==> src/rtl/cnn_pkg.sv <==
// Shared definitions for the CNN tile datapath: default operand/accumulator
// widths, the PE stream driver state encoding and a constant-evaluable clog2.
package cnn_pkg;

    localparam int DATA_W_DEF = 8;
    localparam int ACC_W_DEF  = 16;

    typedef enum logic [2:0] {
        IDLE,
        CLEAR,
        STREAM,
        DRAIN,
        OUTPUT
    } pe_drv_state_t;

    // Ceiling log2 usable in parameter and port-range expressions. Never
    // returns 0 so the result can always size a vector directly.
    function automatic int clog2(input int value);
        int result;
        result = 0;
        while ((1 << result) < value) begin
            result = result + 1;
        end
        if (result == 0) begin
            result = 1;
        end
        return result;
    endfunction

endpackage

==> src/rtl/pe_stream_driver.sv <==
// Feeds one MAC processing element from a valid/ready operand stream. Each
// vector is framed by a single PE clear pulse, pairs are forwarded through a
// registered drive stage, and once the PE pipeline has drained the dot product,
// overflow, pair count and truncation flag are offered on a valid/ready port.
module pe_stream_driver
    import cnn_pkg::*;
#(
    parameter int DATA_W     = DATA_W_DEF,
    parameter int ACC_W      = ACC_W_DEF,
    parameter int MAX_LEN    = 64,
    parameter int PE_LATENCY = 1
) (
    input  logic                        clk,
    input  logic                        i_reset,
    input  logic                        s_valid,
    output logic                        s_ready,
    input  logic [DATA_W-1:0]           s_a,
    input  logic [DATA_W-1:0]           s_b,
    input  logic                        s_last,
    output logic [DATA_W-1:0]           o_pe_a,
    output logic [DATA_W-1:0]           o_pe_b,
    output logic                        o_pe_enable,
    output logic                        o_pe_clear,
    input  logic [ACC_W-1:0]            i_pe_result,
    input  logic                        i_pe_overflow,
    output logic                        m_valid,
    input  logic                        m_ready,
    output logic [ACC_W-1:0]            m_result,
    output logic                        m_overflow,
    output logic                        m_trunc,
    output logic [clog2(MAX_LEN+1)-1:0] m_count
);

    localparam int CNT_W   = clog2(MAX_LEN + 1);
    localparam int DRAIN_W = clog2(PE_LATENCY + 1);

    localparam logic [CNT_W-1:0]   COUNT_MAX  = CNT_W'(MAX_LEN);
    // The drain lasts PE_LATENCY+1 cycles: the registered drive stage plus the PE.
    localparam logic [DRAIN_W-1:0] DRAIN_LAST = DRAIN_W'(PE_LATENCY);

    pe_drv_state_t state_reg;
    pe_drv_state_t state_next;

    logic               stream_ready;
    logic               handshake;
    logic [CNT_W-1:0]   count_reg;
    logic [CNT_W-1:0]   count_inc;
    logic               count_full;
    logic [DRAIN_W-1:0] drain_reg;
    logic               drain_done;
    logic               ovf_reg;
    logic               trunc_reg;

    logic [DATA_W-1:0]  pe_a_reg;
    logic [DATA_W-1:0]  pe_b_reg;
    logic               pe_enable_reg;
    logic               pe_clear_reg;

    logic               m_valid_reg;
    logic [ACC_W-1:0]   m_result_reg;
    logic               m_overflow_reg;
    logic               m_trunc_reg;
    logic [CNT_W-1:0]   m_count_reg;

    assign handshake  = s_valid && stream_ready;
    assign count_inc  = count_reg + 1'b1;
    assign count_full = (count_inc == COUNT_MAX);
    assign drain_done = (drain_reg == DRAIN_LAST);

    assign s_ready     = stream_ready;
    assign o_pe_a      = pe_a_reg;
    assign o_pe_b      = pe_b_reg;
    assign o_pe_enable = pe_enable_reg;
    assign o_pe_clear  = pe_clear_reg;
    assign m_valid     = m_valid_reg;
    assign m_result    = m_result_reg;
    assign m_overflow  = m_overflow_reg;
    assign m_trunc     = m_trunc_reg;
    assign m_count     = m_count_reg;

    // State register.
    always_ff @(posedge clk) begin
        if (i_reset) begin
            state_reg <= IDLE;
        end else begin
            state_reg <= state_next;
        end
    end

    // Next-state selection; the stream side is only ready while streaming.
    always_comb begin
        state_next   = state_reg;
        stream_ready = 1'b0;
        case (state_reg)
            IDLE: begin
                if (s_valid) begin
                    state_next = CLEAR;
                end
            end
            CLEAR: begin
                state_next = STREAM;
            end
            STREAM: begin
                stream_ready = 1'b1;
                // A vector ends on its last pair or when it is full.
                if (s_valid && (s_last || count_full)) begin
                    state_next = DRAIN;
                end
            end
            DRAIN: begin
                if (drain_done) begin
                    state_next = OUTPUT;
                end
            end
            OUTPUT: begin
                if (m_ready) begin
                    state_next = IDLE;
                end
            end
            default: begin
                state_next = IDLE;
            end
        endcase
    end

    // Registered PE drive: clear on vector start, one enable per accepted pair.
    always_ff @(posedge clk) begin
        if (i_reset) begin
            pe_a_reg      <= '0;
            pe_b_reg      <= '0;
            pe_enable_reg <= 1'b0;
            pe_clear_reg  <= 1'b0;
        end else begin
            pe_clear_reg  <= (state_reg == IDLE) && s_valid;
            pe_enable_reg <= handshake;
            if (handshake) begin
                pe_a_reg <= s_a;
                pe_b_reg <= s_b;
            end
        end
    end

    // Per-vector bookkeeping and result capture at the end of the drain.
    always_ff @(posedge clk) begin
        if (i_reset) begin
            count_reg      <= '0;
            drain_reg      <= '0;
            ovf_reg        <= 1'b0;
            trunc_reg      <= 1'b0;
            m_valid_reg    <= 1'b0;
            m_result_reg   <= '0;
            m_overflow_reg <= 1'b0;
            m_trunc_reg    <= 1'b0;
            m_count_reg    <= '0;
        end else begin
            case (state_reg)
                CLEAR: begin
                    count_reg <= '0;
                    ovf_reg   <= 1'b0;
                    trunc_reg <= 1'b0;
                end
                STREAM: begin
                    // Also folding the flag in while streaming keeps an
                    // early overflow even if the PE only pulses it.
                    ovf_reg   <= ovf_reg | i_pe_overflow;
                    drain_reg <= '0;
                    if (handshake) begin
                        count_reg <= count_inc;
                        if (count_full && !s_last) begin
                            trunc_reg <= 1'b1;
                        end
                    end
                end
                DRAIN: begin
                    ovf_reg   <= ovf_reg | i_pe_overflow;
                    drain_reg <= drain_reg + 1'b1;
                    if (drain_done) begin
                        m_valid_reg    <= 1'b1;
                        m_result_reg   <= i_pe_result;
                        m_overflow_reg <= ovf_reg | i_pe_overflow;
                        m_trunc_reg    <= trunc_reg;
                        m_count_reg    <= count_reg;
                    end
                end
                OUTPUT: begin
                    if (m_ready) begin
                        m_valid_reg <= 1'b0;
                    end
                end
                default: begin
                end
            endcase
        end
    end

endmodule

==> config.mk <==
export PLATFORM = ihp-sg13g2
export DESIGN_NAME = pe_stream_driver
export DESIGN_NICKNAME = d
export VERILOG_FILES = /design/src/rtl/cnn_pkg.sv /design/src/rtl/pe_stream_driver.sv
export SDC_FILE = /design/constraint.sdc
export NUM_CORES = 1
export LEC_CHECK = 0
export BUFFER_PORTS_ARGS = -buffer_cell sg13g2_buf_4
export CORE_ASPECT_RATIO = 1.4
export CORE_MARGIN = 18
export CORE_UTILIZATION = 30
export CTS_CLUSTER_DIAMETER = 30
export DETAILED_ROUTE_END_ITERATION = 7
export GPL_ROUTABILITY_DRIVEN = 0
export PLACE_DENSITY = 0.52
export SLEW_MARGIN = 20
export SYNTH_ARGS = -nofsm -noshare
export SYNTH_HDL_FRONTEND = slang
export SYNTH_SLANG_ARGS = --single-unit
==> constraint.sdc <==
create_clock -name clk -period 1.3 [get_ports clk]
set_input_delay 0.13 -clock clk [delete_from_list [all_inputs] [get_ports clk]]
set_output_delay 0.13 -clock clk [all_outputs]
set_load 0.02 [all_outputs]
**Yosys cells after proc, flatten, opt, wreduce, memory -nomap -nowiden**

Index checks and enable logic that the tools add are counted.

- Register bits: 57
- Input bits: 38
- Output and inout port bits: 45

- $add $sub $neg: 2
- Equal/unequal tests: 11
- Muxes and demuxes: 16
- Bitwise logic cells: 1
- Reduce and logical (&&, ||, !) cells: 17

Operator list:

| cell | number |
|---|---|
| $pmux 3 s5 | 1 |
| $pmux 7 s2 | 1 |
| $mux 3 | 4 |
| $ne 2x2->1 const B | 6 |
| $pmux 1 s2 | 4 |
| $reduce_bool 2->1 | 4 |
| $add 7x1->7 const B | 1 |
| $eq 7x7->1 const B | 1 |
| $mux 7 | 1 |
| $eq 3x2->1 const B | 2 |
| $reduce_and 3->1 | 2 |
| $mux 1 | 5 |
| $logic_and 1x1->1 | 4 |
| $reduce_and 2->1 | 2 |
| $reduce_and 4->1 | 1 |
| $eq 3x1->1 const B | 1 |
| $eq 3x3->1 const B | 1 |
| $logic_not 3->1 | 1 |
| $reduce_or 2->1 | 1 |
| $add 1x1->1 const B | 1 |
| $logic_not 1->1 | 1 |
| $logic_or 1x1->1 | 1 |
| $or 1x1->1 | 1 |

**Logic depth before layout (Yosys ltp)**

Gate-level depths: netlist (run 1).

- Word-level depth: 6
- Depth in mapped cells: 8
- Mapped depth without buffers: 4

**Worst setup path before layout (run 1)**

No wires, ideal clock.

- Path kind: flip-flop to flip-flop
- From: reg state_reg[2]
- To: reg count_reg[6]
- Setup time: 118 ps
- Arrival: 862 ps
- Data required time: 1,182 ps
- Setup slack: 320 ps
- Cell stages (with the launch flop): 7
- Buffers on the path: 2
- Clock period less this slack: 980 ps
- Path through: dfrbpq_1 > buf_16 > nand2b_2 > buf_8 > nor4_2 > nand2_2 > mux2_1

- Cells in the longest elaborated chain, start to end: 5
- Elaborated cells on any way between the ends: 8

Ends and longest elaborated chain:

| what | line | source |
|---|---|---|
| from (decl) | pe_stream_driver.sv:41 | `pe_drv_state_t state_reg;` |
| from (signal assigned) | pe_stream_driver.sv:86 | `state_reg <= state_next;` |
| $eq 3x2->1 | pe_stream_driver.sv:94, pe_stream_driver.sv:156 |  |
| $mux 1 | pe_stream_driver.sv:94 | `case (state_reg)` |
| $logic_and 1x1->1 | pe_stream_driver.sv:65 | `assign handshake = s_valid && stream_ready;` |
| $ne 2x2->1 (no line) | -- |  |
| $reduce_and 2->1 (no line) | -- |  |
| to (signal assigned) | pe_stream_driver.sv:168 | `count_reg <= count_inc;` |
| to (decl) | pe_stream_driver.sv:46 | `logic [CNT_W-1:0] count_reg;` |

Parallel ways exist; a longest one is shown, timed or not.
A chain may end at the register's enable or synchronous reset.

**Final worst setup path (run 1)**

- From: reg state_reg[1]
- To: reg m_result_reg[13] (netlist: m_result[13])

- Cells in the longest elaborated chain, start to end: 2

Ends and longest elaborated chain:

| what | line | source |
|---|---|---|
| $eq 3x2->1 | pe_stream_driver.sv:156 | `case (state_reg)` |
| $reduce_and 2->1 (no line) | -- |  |
| to (signal assigned) | pe_stream_driver.sv:179 | `m_result_reg <= i_pe_result;` |
| to (decl) | pe_stream_driver.sv:60 | `logic [ACC_W-1:0] m_result_reg;` |

No other way between the ends.

==> results of run 1 <==
synth_stat cells (all sizes together), types with 2 or more instances:
library cell | n | area, um2
xnor2 | 5 | 72.6
buf | 19 | 249
nand2b | 4 | 47.2
inv | 7 | 38.1
nand3 | 3 | 27.2
nor2 | 13 | 98.0
o21ai | 7 | 63.5
nand3b | 2 | 25.4
nor4 | 5 | 65.3
and3 | 2 | 25.4
dfrbpq | 57 | 2790
a21oi | 45 | 408
nor3 | 7 | 63.5
nand4 | 2 | 21.8
nor2b | 4 | 36.3
nand2 | 85 | 621
cells by family (layout without fill, tap and decap cells):
group / count (synthesis) / count (layout)
other cells: 1 / 57
buf+inv: 26 / 155
mux: 1 / 1
compound gates: 54 / 54
xor+xnor: 5 / 5
simple gates: 129 / 129
flops: 57 / 57
power by group through the flow:
stage / logic (mW) / clock network, mW / registers (mW)
2_1_floorplan: 0.112 / 0 / 2.47
3_3_place_gp: 0.241 / 0 / 2.46
3_5_place_dp: 0.242 / 0 / 2.46
4_1_cts: 0.269 / 2.57 / 2.44
5_1_grt: 0.300 / 2.67 / 2.44
6_report: 0.270 / 2.53 / 2.44
layer usage:
metal | GRT usage, % | wire length [um] | up-vias
Metal3 | 8.88 | 4310 | 8
Metal2 | 13.6 | 5310 | 944
Metal1 | - | - | 1254
Metal4 | 0 | 61 | 0
Metal5 | 0 | 0 | -
through the flow:
step / instances / cell area, um2 / hold slack (ps)
floorplan: 329 / 5130 / 236
global placement: 419 / 6270 / 284
detailed placement: 419 / 6270 / 289
CTS: 457 / 7290 / 0.384
global route: 458 / 7300 / 0.284
finish: 458 / 7300 / 11.8
worst max-delay path: stages, from the launching register on:
cell      delay (ps)
dfrbpq_1         210
nor2b_1          160
and3_1           250
buf_1            200
nand2_1           90
a21oi_1           70
repair_timing:
action	CTS	global route
endpoints found under the hold margin	14	1
setup buffers	0	0
hold buffers	14	1
layout make-up:
cell class	instances	area share, %
Clock inverter	7	0.522
Tie cell	57	5.66
Multi-Input combinational cell	189	22.4
Clock buffer	17	10.3
Timing Repair Buffer	124	22.4
Sequential cell	57	38.2
Inverter	7	0.522
final timing paths:
| check | start | to | slack, ps | cells after the start |
|---|---|---|---|---|
| setup / recovery | state_reg[1]$_SDFFE_PP0P_ | m_result[13]$_SDFFE_PP0P_ | 190 | 5 |
| setup reg to reg | state_reg[1]$_SDFFE_PP0P_ | m_result[13]$_SDFFE_PP0P_ | 190 | 5 |
| hold reg to reg | trunc_reg$_SDFFE_PP0P_ | m_trunc$_SDFFE_PP0P_ | 290 | 2 |
| hold / removal | s_b[7] | o_pe_b[7]$_SDFFE_PP0P_ | 10 | 3 |
==> impl_metrics.env, run 1 <==
export IMPL_status="complete, but fails checks"
export IMPL_violations="fanout limit"
export IMPL_fin_ws_ps=193
export IMPL_p_leak_nw=568
export IMPL_num_antenna_cells=0
export IMPL_p_switching_mw=0.821
export IMPL_largest_reg_flops=16
export IMPL_rsz0062_at_grt="false"
export IMPL_fmax_mhz=904
export IMPL_seq_area_frac_synth_pct=59.1
export IMPL_max_cap_violations=0
export IMPL_synth_cell_area_um2=4720
export IMPL_dieArea_um2=26200
export IMPL_coreArea_um2=15600
export IMPL_syn_to_final_growth_pct=54.6
export IMPL_cts_buffers=17
export IMPL_final_util_pct=46.9
export IMPL_post_route_min_period_ps=1110
export IMPL_viasPerCell=4.82
export IMPL_tightest_slew_ps=215
export IMPL_muxShareOfSynthArea_pct=0.384
export IMPL_preCtsSetupSlack_ps=179
export IMPL_drt_iter0_drc=84
export IMPL_drv_fanout=1
export IMPL_slew_headroom_pct=91.4
export IMPL_p_total_mw=5.24
export IMPL_swShare_pct=15.7
export IMPL_n_fill_cell=935
export IMPL_cts_root_buf="buf_8"
export IMPL_clock_latency_ps=290
export IMPL_grt_pass1_vias=2435
export IMPL_antenna_found_initial=0
export IMPL_ant_nets=0
export IMPL_dp_hpwl_um=7630
export IMPL_io_pins=83
export IMPL_finalHoldViolations=0
export IMPL_cts_buffer_depth=2
export IMPL_regArea_um2=2790
export IMPL_path_clk_slew_ps=30
export IMPL_critPathMaxFanout=8
export IMPL_yosysUniqueCellTypes=30
export IMPL_synth_seq_cells=57
export IMPL_h_tree_depth=4
export IMPL_finalSetupTns_ps=0
export IMPL_synthCells=273
export IMPL_ctsResizeCount=0
export IMPL_setup_viol=0
export IMPL_fin_crit_sh_pct=85.1
export IMPL_pwr_share_comb_pct=5.2
export IMPL_drt_wl_total_um=9680
export IMPL_die_w_um=142
export IMPL_mostFrequentLayoutCells="nand2_1, buf_4, dfrbpq_1, tiehi, a21oi_1"
export IMPL_clock_skew_final_ps=1.99
export IMPL_synth_comb_area_leader="simple AND/OR/NAND/NOR gates"
export IMPL_fp_row_count=39
export IMPL_synthSimpleGateAreaFrac_pct=22.2
export IMPL_die_y_um=184
export IMPL_synth_xor_area_share_pct=1.54
export IMPL_fin_nets=491
export IMPL_grt_use_total_pct=5.49
export IMPL_p_int_mw=4.42
export IMPL_initial_utilization_pct=30.3
export IMPL_p_per_area_nw_per_um2=717
export IMPL_final_common_cell="nand2_1"
export IMPL_final_max_slew_viol_count=0
export IMPL_num_tap_cells=0
export IMPL_postSynthAreaPerCell_um2=17.3
export IMPL_wl_per_cell_um=21.1
export IMPL_end_kind="register"
export IMPL_pwr_share_seq_pct=46.6
export IMPL_vias=2206
export IMPL_firstDrtPassIters=4
export IMPL_clock_power_share_pct=48.2
export IMPL_path_class="register to register"
export IMPL_hold_class="input port to register"
export IMPL_clkSinkCount=57
export IMPL_required_ps=1460
export IMPL_drive_gt1_share_pct=23.4
export IMPL_critPathLaunchType="register"
export IMPL_grt_pass1_wl_um=15600
export IMPL_io_buffers=82
export IMPL_grt_max_degree=17
export IMPL_multi_input_area_um2=1640
export IMPL_route_detailed_drc=0
export IMPL_ir_worst_vdd_mv=12.5
export IMPL_crit_arrival_ps=1270
export IMPL_yosysWarnings=1
export IMPL_synth_compound_area_share_pct=10.5
export IMPL_grt_remaining_overflow=0
export IMPL_synthFlopType="dfrbpq_1"
export IMPL_cts_tree="done"
Power figures use the tool's default switching activity.
==> run 2, diff against run 1 <==
BUFFER_PORTS_ARGS = default   (was -buffer_cell sg13g2_buf_4)
DONT_BUFFER_PORTS = 1   (was default)
PLACE_DENSITY = 0.46   (was 0.52)
==> impl_metrics.env, run 2 (synthesized netlist as in run 1, its figures left out) <==
export IMPL_h_tree_depth=4
export IMPL_clock_skew_final_ps=5.70
export IMPL_drive_gt1_share_pct=6.25
export IMPL_p_total_mw=5.20
export IMPL_largest_reg_flops=16
export IMPL_required_ps=1460
export IMPL_drt_iter0_drc=81
export IMPL_grt_remaining_overflow=0
export IMPL_cts_root_buf="buf_8"
export IMPL_path_delay_family="simple AND/OR/NAND/NOR gates"
export IMPL_p_int_mw=4.38
export IMPL_fin_crit_sh_pct=87.1
export IMPL_route_detailed_drc=0
export IMPL_cts_buffers=17
export IMPL_p_leak_nw=609
export IMPL_final_max_slew_viol_count=0
export IMPL_final_common_cell="nand2_1"
export IMPL_crit_path_max_incr_delay_ps=230
export IMPL_vias=2051
export IMPL_drv_fanout=1
export IMPL_slowest_stage="dfrbpq_1"
export IMPL_clock_power_share_pct=48.7
export IMPL_tightest_slew_ps=231
export IMPL_hold_class="input port to register"
export IMPL_cts_tree="done"
export IMPL_finalSetupTns_ps=0
export IMPL_clkSinkCount=57
export IMPL_clock_latency_ps=290
export IMPL_fin_ws_ps=168
export IMPL_post_route_min_period_ps=1130
export IMPL_grt_use_total_pct=5.39
export IMPL_viasPerCell=5.13
export IMPL_ant_nets=0
export IMPL_initial_utilization_pct=30.3
export IMPL_io_pins=83
export IMPL_fmax_mhz=883
export IMPL_critPathMaxFanout=7
export IMPL_top_layer_used="Metal4"
export IMPL_firstDrtPassIters=4
export IMPL_ir_worst_vdd_mv=11.0
export IMPL_crit_arrival_ps=1290
export IMPL_finalHoldViolations=0
export IMPL_dieArea_um2=26200
export IMPL_wl_per_cell_um=24.7
export IMPL_path_buf_inv=2
export IMPL_grt_pass1_wl_um=15000
export IMPL_num_tap_cells=0
export IMPL_drt_wl_total_um=9900
export IMPL_path_clk_slew_ps=30
export IMPL_slew_headroom_pct=90.8
export IMPL_end_kind="register"
export IMPL_worstPathCellList="nor2b_1 -> and3_1 -> buf_1 -> buf_2 -> nand2_1 -> a21oi_1"
export IMPL_fin_nets=433
export IMPL_rsz0062_at_grt="false"
export IMPL_io_buffers=0
export IMPL_path_class="register to register"
export IMPL_p_per_area_nw_per_um2=799
export IMPL_n_fill_cell=935
export IMPL_cts_setup_buffers=0
export IMPL_grt_max_degree=48
export IMPL_setup_viol=0
export IMPL_grt_pass1_vias=2191
export IMPL_pwr_share_seq_pct=47.3
export IMPL_wl_metal2_um=5170
export IMPL_swShare_pct=15.7
export IMPL_die_w_um=142
export IMPL_dp_hpwl_um=6940
export IMPL_cts_buffer_depth=2
export IMPL_mostFrequentLayoutCells="nand2_1, dfrbpq_1, tiehi"
export IMPL_preCtsSetupSlack_ps=135
export IMPL_status="complete, but fails checks"
export IMPL_coreArea_um2=15600
export IMPL_violations="fanout limit"
export IMPL_critPathLaunchType="register"
export IMPL_fp_row_count=39
export IMPL_max_cap_violations=0
export IMPL_dr_wl_metal3_um=4640
export IMPL_wl_metal4_um=89
export IMPL_syn_to_final_growth_pct=37.7
export IMPL_p_switching_mw=0.818
export IMPL_num_antenna_cells=0
export IMPL_antenna_found_initial=0
export IMPL_die_y_um=184
export IMPL_pwr_share_comb_pct=4.1
## run 2: changes by cell type in the layout (fill, tap and decap cells not counted), sizes merged
| cell | delta |
|---|---|
| buf | -82 |
| dlygate4sd3 | +24 |
## run 2: path summary, 6_finish.rpt
| path | end | depth (start not counted) | start | slack [ps] |
|---|---|---|---|---|
| worst min register to register | m_trunc$_SDFFE_PP0P_ | 2 | trunc_reg$_SDFFE_PP0P_ | 300 |
| worst min-delay path | m_overflow$_SDFFE_PP0P_ | 2 | i_pe_overflow | 10 |
| worst max register to register | m_result[3]$_SDFFE_PP0P_ | 6 | state_reg[1]$_SDFFE_PP0P_ | 170 |
| worst max-delay path | m_result[3]$_SDFFE_PP0P_ | 6 | state_reg[1]$_SDFFE_PP0P_ | 170 |
## run 2: final cells by class
type	count	area, um2	share of cell area [%]
sequential	57	2790	42.9
multi-input combinational	189	1640	25.2
timing repair buffer	66	836	12.9
clock buffer	17	749	11.5
tie	57	414	6.36
clock inverter	7	38.1	0.586
inverter	7	38.1	0.586
## run 2: routing by layer
| metal | vias up | GRT usage (%) |
|---|---|---|
| Metal5 | - | 0 |
| Metal2 | 899 | 13.1 |
| Metal4 | 0 | 0 |
| Metal3 | 13 | 8.90 |
| Metal1 | 1139 | - |
## run 2: stage by stage
stage | hold WS, ps | std cells | util (%) | cell area (um2)
floorplan | 236 | 329 | - | 5130
finish | 10.4 | 400 | 41.8 | 6500
global placement | 200 | 329 | 32.2 | 5020
CTS | 6.18 | 392 | 41.4 | 6440
detailed placement | 203 | 329 | 32.2 | 5020
global route | 11.1 | 400 | 41.8 | 6500
## run 2: power groups by stage
stage	clock (mW)	sequential, mW	combinational [mW]
floorplan	0	2.47	0.112
global placement	0	2.48	0.114
detailed placement	0	2.48	0.115
CTS	2.58	2.46	0.204
global route	2.67	2.46	0.239
finish	2.53	2.46	0.212
## run 2: repair_timing
action / CTS / global route
hold endpoints to repair: 50 / 0
resized for setup: 0 / 1
hold buffers: 39 / 0
setup endpoints to repair: 0 / 1
==> run 3, diff against run 2 <==
ABC_AREA = 1   (was default)
PLACE_DENSITY = default   (was 0.46)
clock period = 1.25 ns   (was 1.3 ns; I/O delays follow)
==> impl_metrics.env, run 3 <==
export IMPL_drt_iter0_drc=71
export IMPL_yosys_top_cells_area="dfrbpq_1, a21oi_1, o21ai_1"
export IMPL_clock_latency_ps=290
export IMPL_grt_pass1_vias=2080
export IMPL_rsz0062_at_grt="false"
export IMPL_viasPerCell=5.14
export IMPL_yosysMostFrequentCell="dfrbpq_1"
export IMPL_multi_input_area_um2=1350
export IMPL_num_tap_cells=0
export IMPL_crit_path_max_incr_delay_ps=230
export IMPL_synthCells=269
export IMPL_drt_wl_total_um=9400
export IMPL_cts_tree="done"
export IMPL_swShare_pct=19.3
export IMPL_cp_common_cell="nor2_2"
export IMPL_status="complete, but fails checks"
export IMPL_n_fill_cell=878
export IMPL_cp_num_cells=9
export IMPL_clkSinkCount=57
export IMPL_firstDrtPassIters=4
export IMPL_io_pins=83
export IMPL_crit_arrival_ps=1300
export IMPL_postSynthAreaPerCell_um2=17.0
export IMPL_grt_remaining_overflow=0
export IMPL_route_detailed_drc=0
export IMPL_synthFlopType="dfrbpq_1"
export IMPL_grt_max_degree=17
export IMPL_vias=2046
export IMPL_clock_skew_final_ps=5.43
export IMPL_io_buffers=0
export IMPL_syn_to_final_growth_pct=41.2
export IMPL_regArea_um2=2790
export IMPL_coreArea_um2=14900
export IMPL_largest_reg_flops=16
export IMPL_antenna_found_initial=0
export IMPL_dp_hpwl_um=7060
export IMPL_synth_cell_area_um2=4570
export IMPL_critPathLaunchType="register"
export IMPL_yosys_area_top_type="dfrbpq_1"
export IMPL_finalSetupTns_ps=0
export IMPL_required_ps=1410
export IMPL_hold_path_cell_count=3
export IMPL_path_clk_slew_ps=30
export IMPL_ir_worst_vdd_mv=6.88
export IMPL_crit_start="state_reg[2]$_SDFFE_PP0P_"
export IMPL_p_per_area_nw_per_um2=934
export IMPL_p_leak_nw=575
export IMPL_max_cap_violations=0
export IMPL_path_delay_family="buffers and inverters"
export IMPL_p_int_mw=4.86
export IMPL_synthTopCellsByCount="dfrbpq_1, a21oi_1, o21ai_1"
export IMPL_hold_class="input port to register"
export IMPL_finalHoldViolations=0
export IMPL_path_class="register to register"
export IMPL_end_kind="register"
export IMPL_h_tree_depth=4
export IMPL_clock_power_share_pct=43.5
export IMPL_pwr_share_comb_pct=8.7
export IMPL_ant_nets=0
export IMPL_wl_metal2_um=5310
export IMPL_die_y_um=182
export IMPL_wl_metal4_um=118
export IMPL_dpl_cell_area_um2=5080
export IMPL_post_route_min_period_ps=1140
export IMPL_worstHoldStart="m_ready"
export IMPL_tightest_slew_ps=192
export IMPL_stdcell_area_um2=6460
export IMPL_wl_per_cell_um=23.6
export IMPL_synth_top_area_share_pct=61.1
export IMPL_seq_area_frac_synth_pct=61.1
export IMPL_worstPathCellList="nor2_2 -> inv_2 -> nor2_2 -> inv_2 -> nor2_2 -> buf_8 -> buf_1 -> o21ai_1 -> a21oi_1"
export IMPL_cts_buffer_depth=2
export IMPL_dieArea_um2=25600
export IMPL_critPathMaxFanout=7
export IMPL_rr_worst_depth=9
export IMPL_cts_root_buf="buf_8"
export IMPL_drv_fanout=1
export IMPL_initial_utilization_pct=30.7
export IMPL_pwr_share_seq_pct=47.8
export IMPL_setup_viol=0
export IMPL_violations="fanout limit"
export IMPL_yosysWarnings=1
export IMPL_mostFrequentLayoutCells="dfrbpq_1, tiehi, inv_1"
export IMPL_drive_gt1_share_pct=10.3
export IMPL_grt_use_total_pct=5.22
export IMPL_cts_buffers=17
export IMPL_path_buf_inv=4
export IMPL_fp_row_count=38
export IMPL_final_max_slew_viol_count=0
export IMPL_slowest_stage="dfrbpq_1"
export IMPL_die_w_um=140
export IMPL_fin_nets=431
export IMPL_p_switching_mw=1.17
export IMPL_fin_crit_sh_pct=91.0
export IMPL_dr_wl_metal3_um=3980
export IMPL_fmax_mhz=879
export IMPL_slew_headroom_pct=92.4
export IMPL_grt_pass1_wl_um=14300
export IMPL_synth_seq_cells=57
export IMPL_final_util_pct=43.4
export IMPL_regToRegStartpoint="state_reg[2]$_SDFFE_PP0P_"
export IMPL_num_antenna_cells=0
export IMPL_yosysUniqueCellTypes=24
-- run 3: changes by cell type after synthesis, sizes merged, moves of 3 or more --
cell	delta
nor2	+4
nand2	-76
inv	+44
o21ai	+40
xnor2	-5
nand2b	-3
nor4	-4
a21oi	+4
buf	-5
-- run 3: worst min-delay path: stages --
cell and delay [ps]:
inv_1 20, nand4_1 50, a21oi_1 70
-- run 3: power by group through the flow --
stage	logic [mW]	clock network (mW)	registers (mW)
after global placement	0.426	0	2.91
after detailed placement	0.438	0	2.91
after CTS	0.519	2.68	2.89
after global routing	0.588	2.77	2.90
final	0.525	2.62	2.88
after floorplan	0.353	0	2.87
-- run 3: path summary, 6_finish.rpt --
check	end	slack, ps
worst max-delay path	o_pe_b[0]$_SDFFE_PP0P_	110
worst min-delay path	state_reg[2]$_SDFFE_PP0P_	30
worst max register to register	o_pe_b[0]$_SDFFE_PP0P_	110
worst min register to register	count_reg[6]$_SDFFE_PP0P_	300
-- run 3: kinds of logic after synthesis --
| family | Yosys count | synth area share, % |
|---|---|---|
| and+or+nand+nor | 50 | 10.4 |
| DFF | 57 | 61.1 |
| buffers and inverters | 65 | 9.33 |
| other | 1 | 0.159 |
| AOI/OAI and AO/OA | 96 | 19.0 |
-- run 3: per-stage QoR --
| stage | total power, mW | hold slack, ps | cells | setup slack (ps) |
|---|---|---|---|---|
| detailed placement | 3.35 | 187 | 338 | 107 |
| global route | 6.26 | 28.7 | 398 | 1.90 |
| floorplan | 3.22 | 224 | 325 | 226 |
| global placement | 3.33 | 190 | 338 | 169 |
| finish | 6.03 | 28.3 | 398 | 113 |
| CTS | 6.09 | 16.2 | 398 | 94.3 |
-- run 3: area by class of cell --
class                           instances  share of cell area [%]
Clock buffer                           17                    11.6
Clock inverter                          7                   0.590
Inverter                               51                    4.50
Multi-Input combinational cell        146                    20.8
Sequential cell                        57                    43.2
Tie cell                               57                    6.41
Timing Repair Buffer                   63                    12.8
-- run 3: routing by layer --
layer	track usage (%)	share of wire, %	vias to the layer above
Metal5	0	0	-
Metal4	0	1.3	0
Metal3	7.90	42	27
Metal2	13.6	56	891
Metal1	-	-	1128
-- run 3: what timing repair did --
action,4_1_cts,5_1_grt
hold endpoints to repair,41,0
gates resized for setup,0,0
hold buffers,36,0
setup buffers,0,0
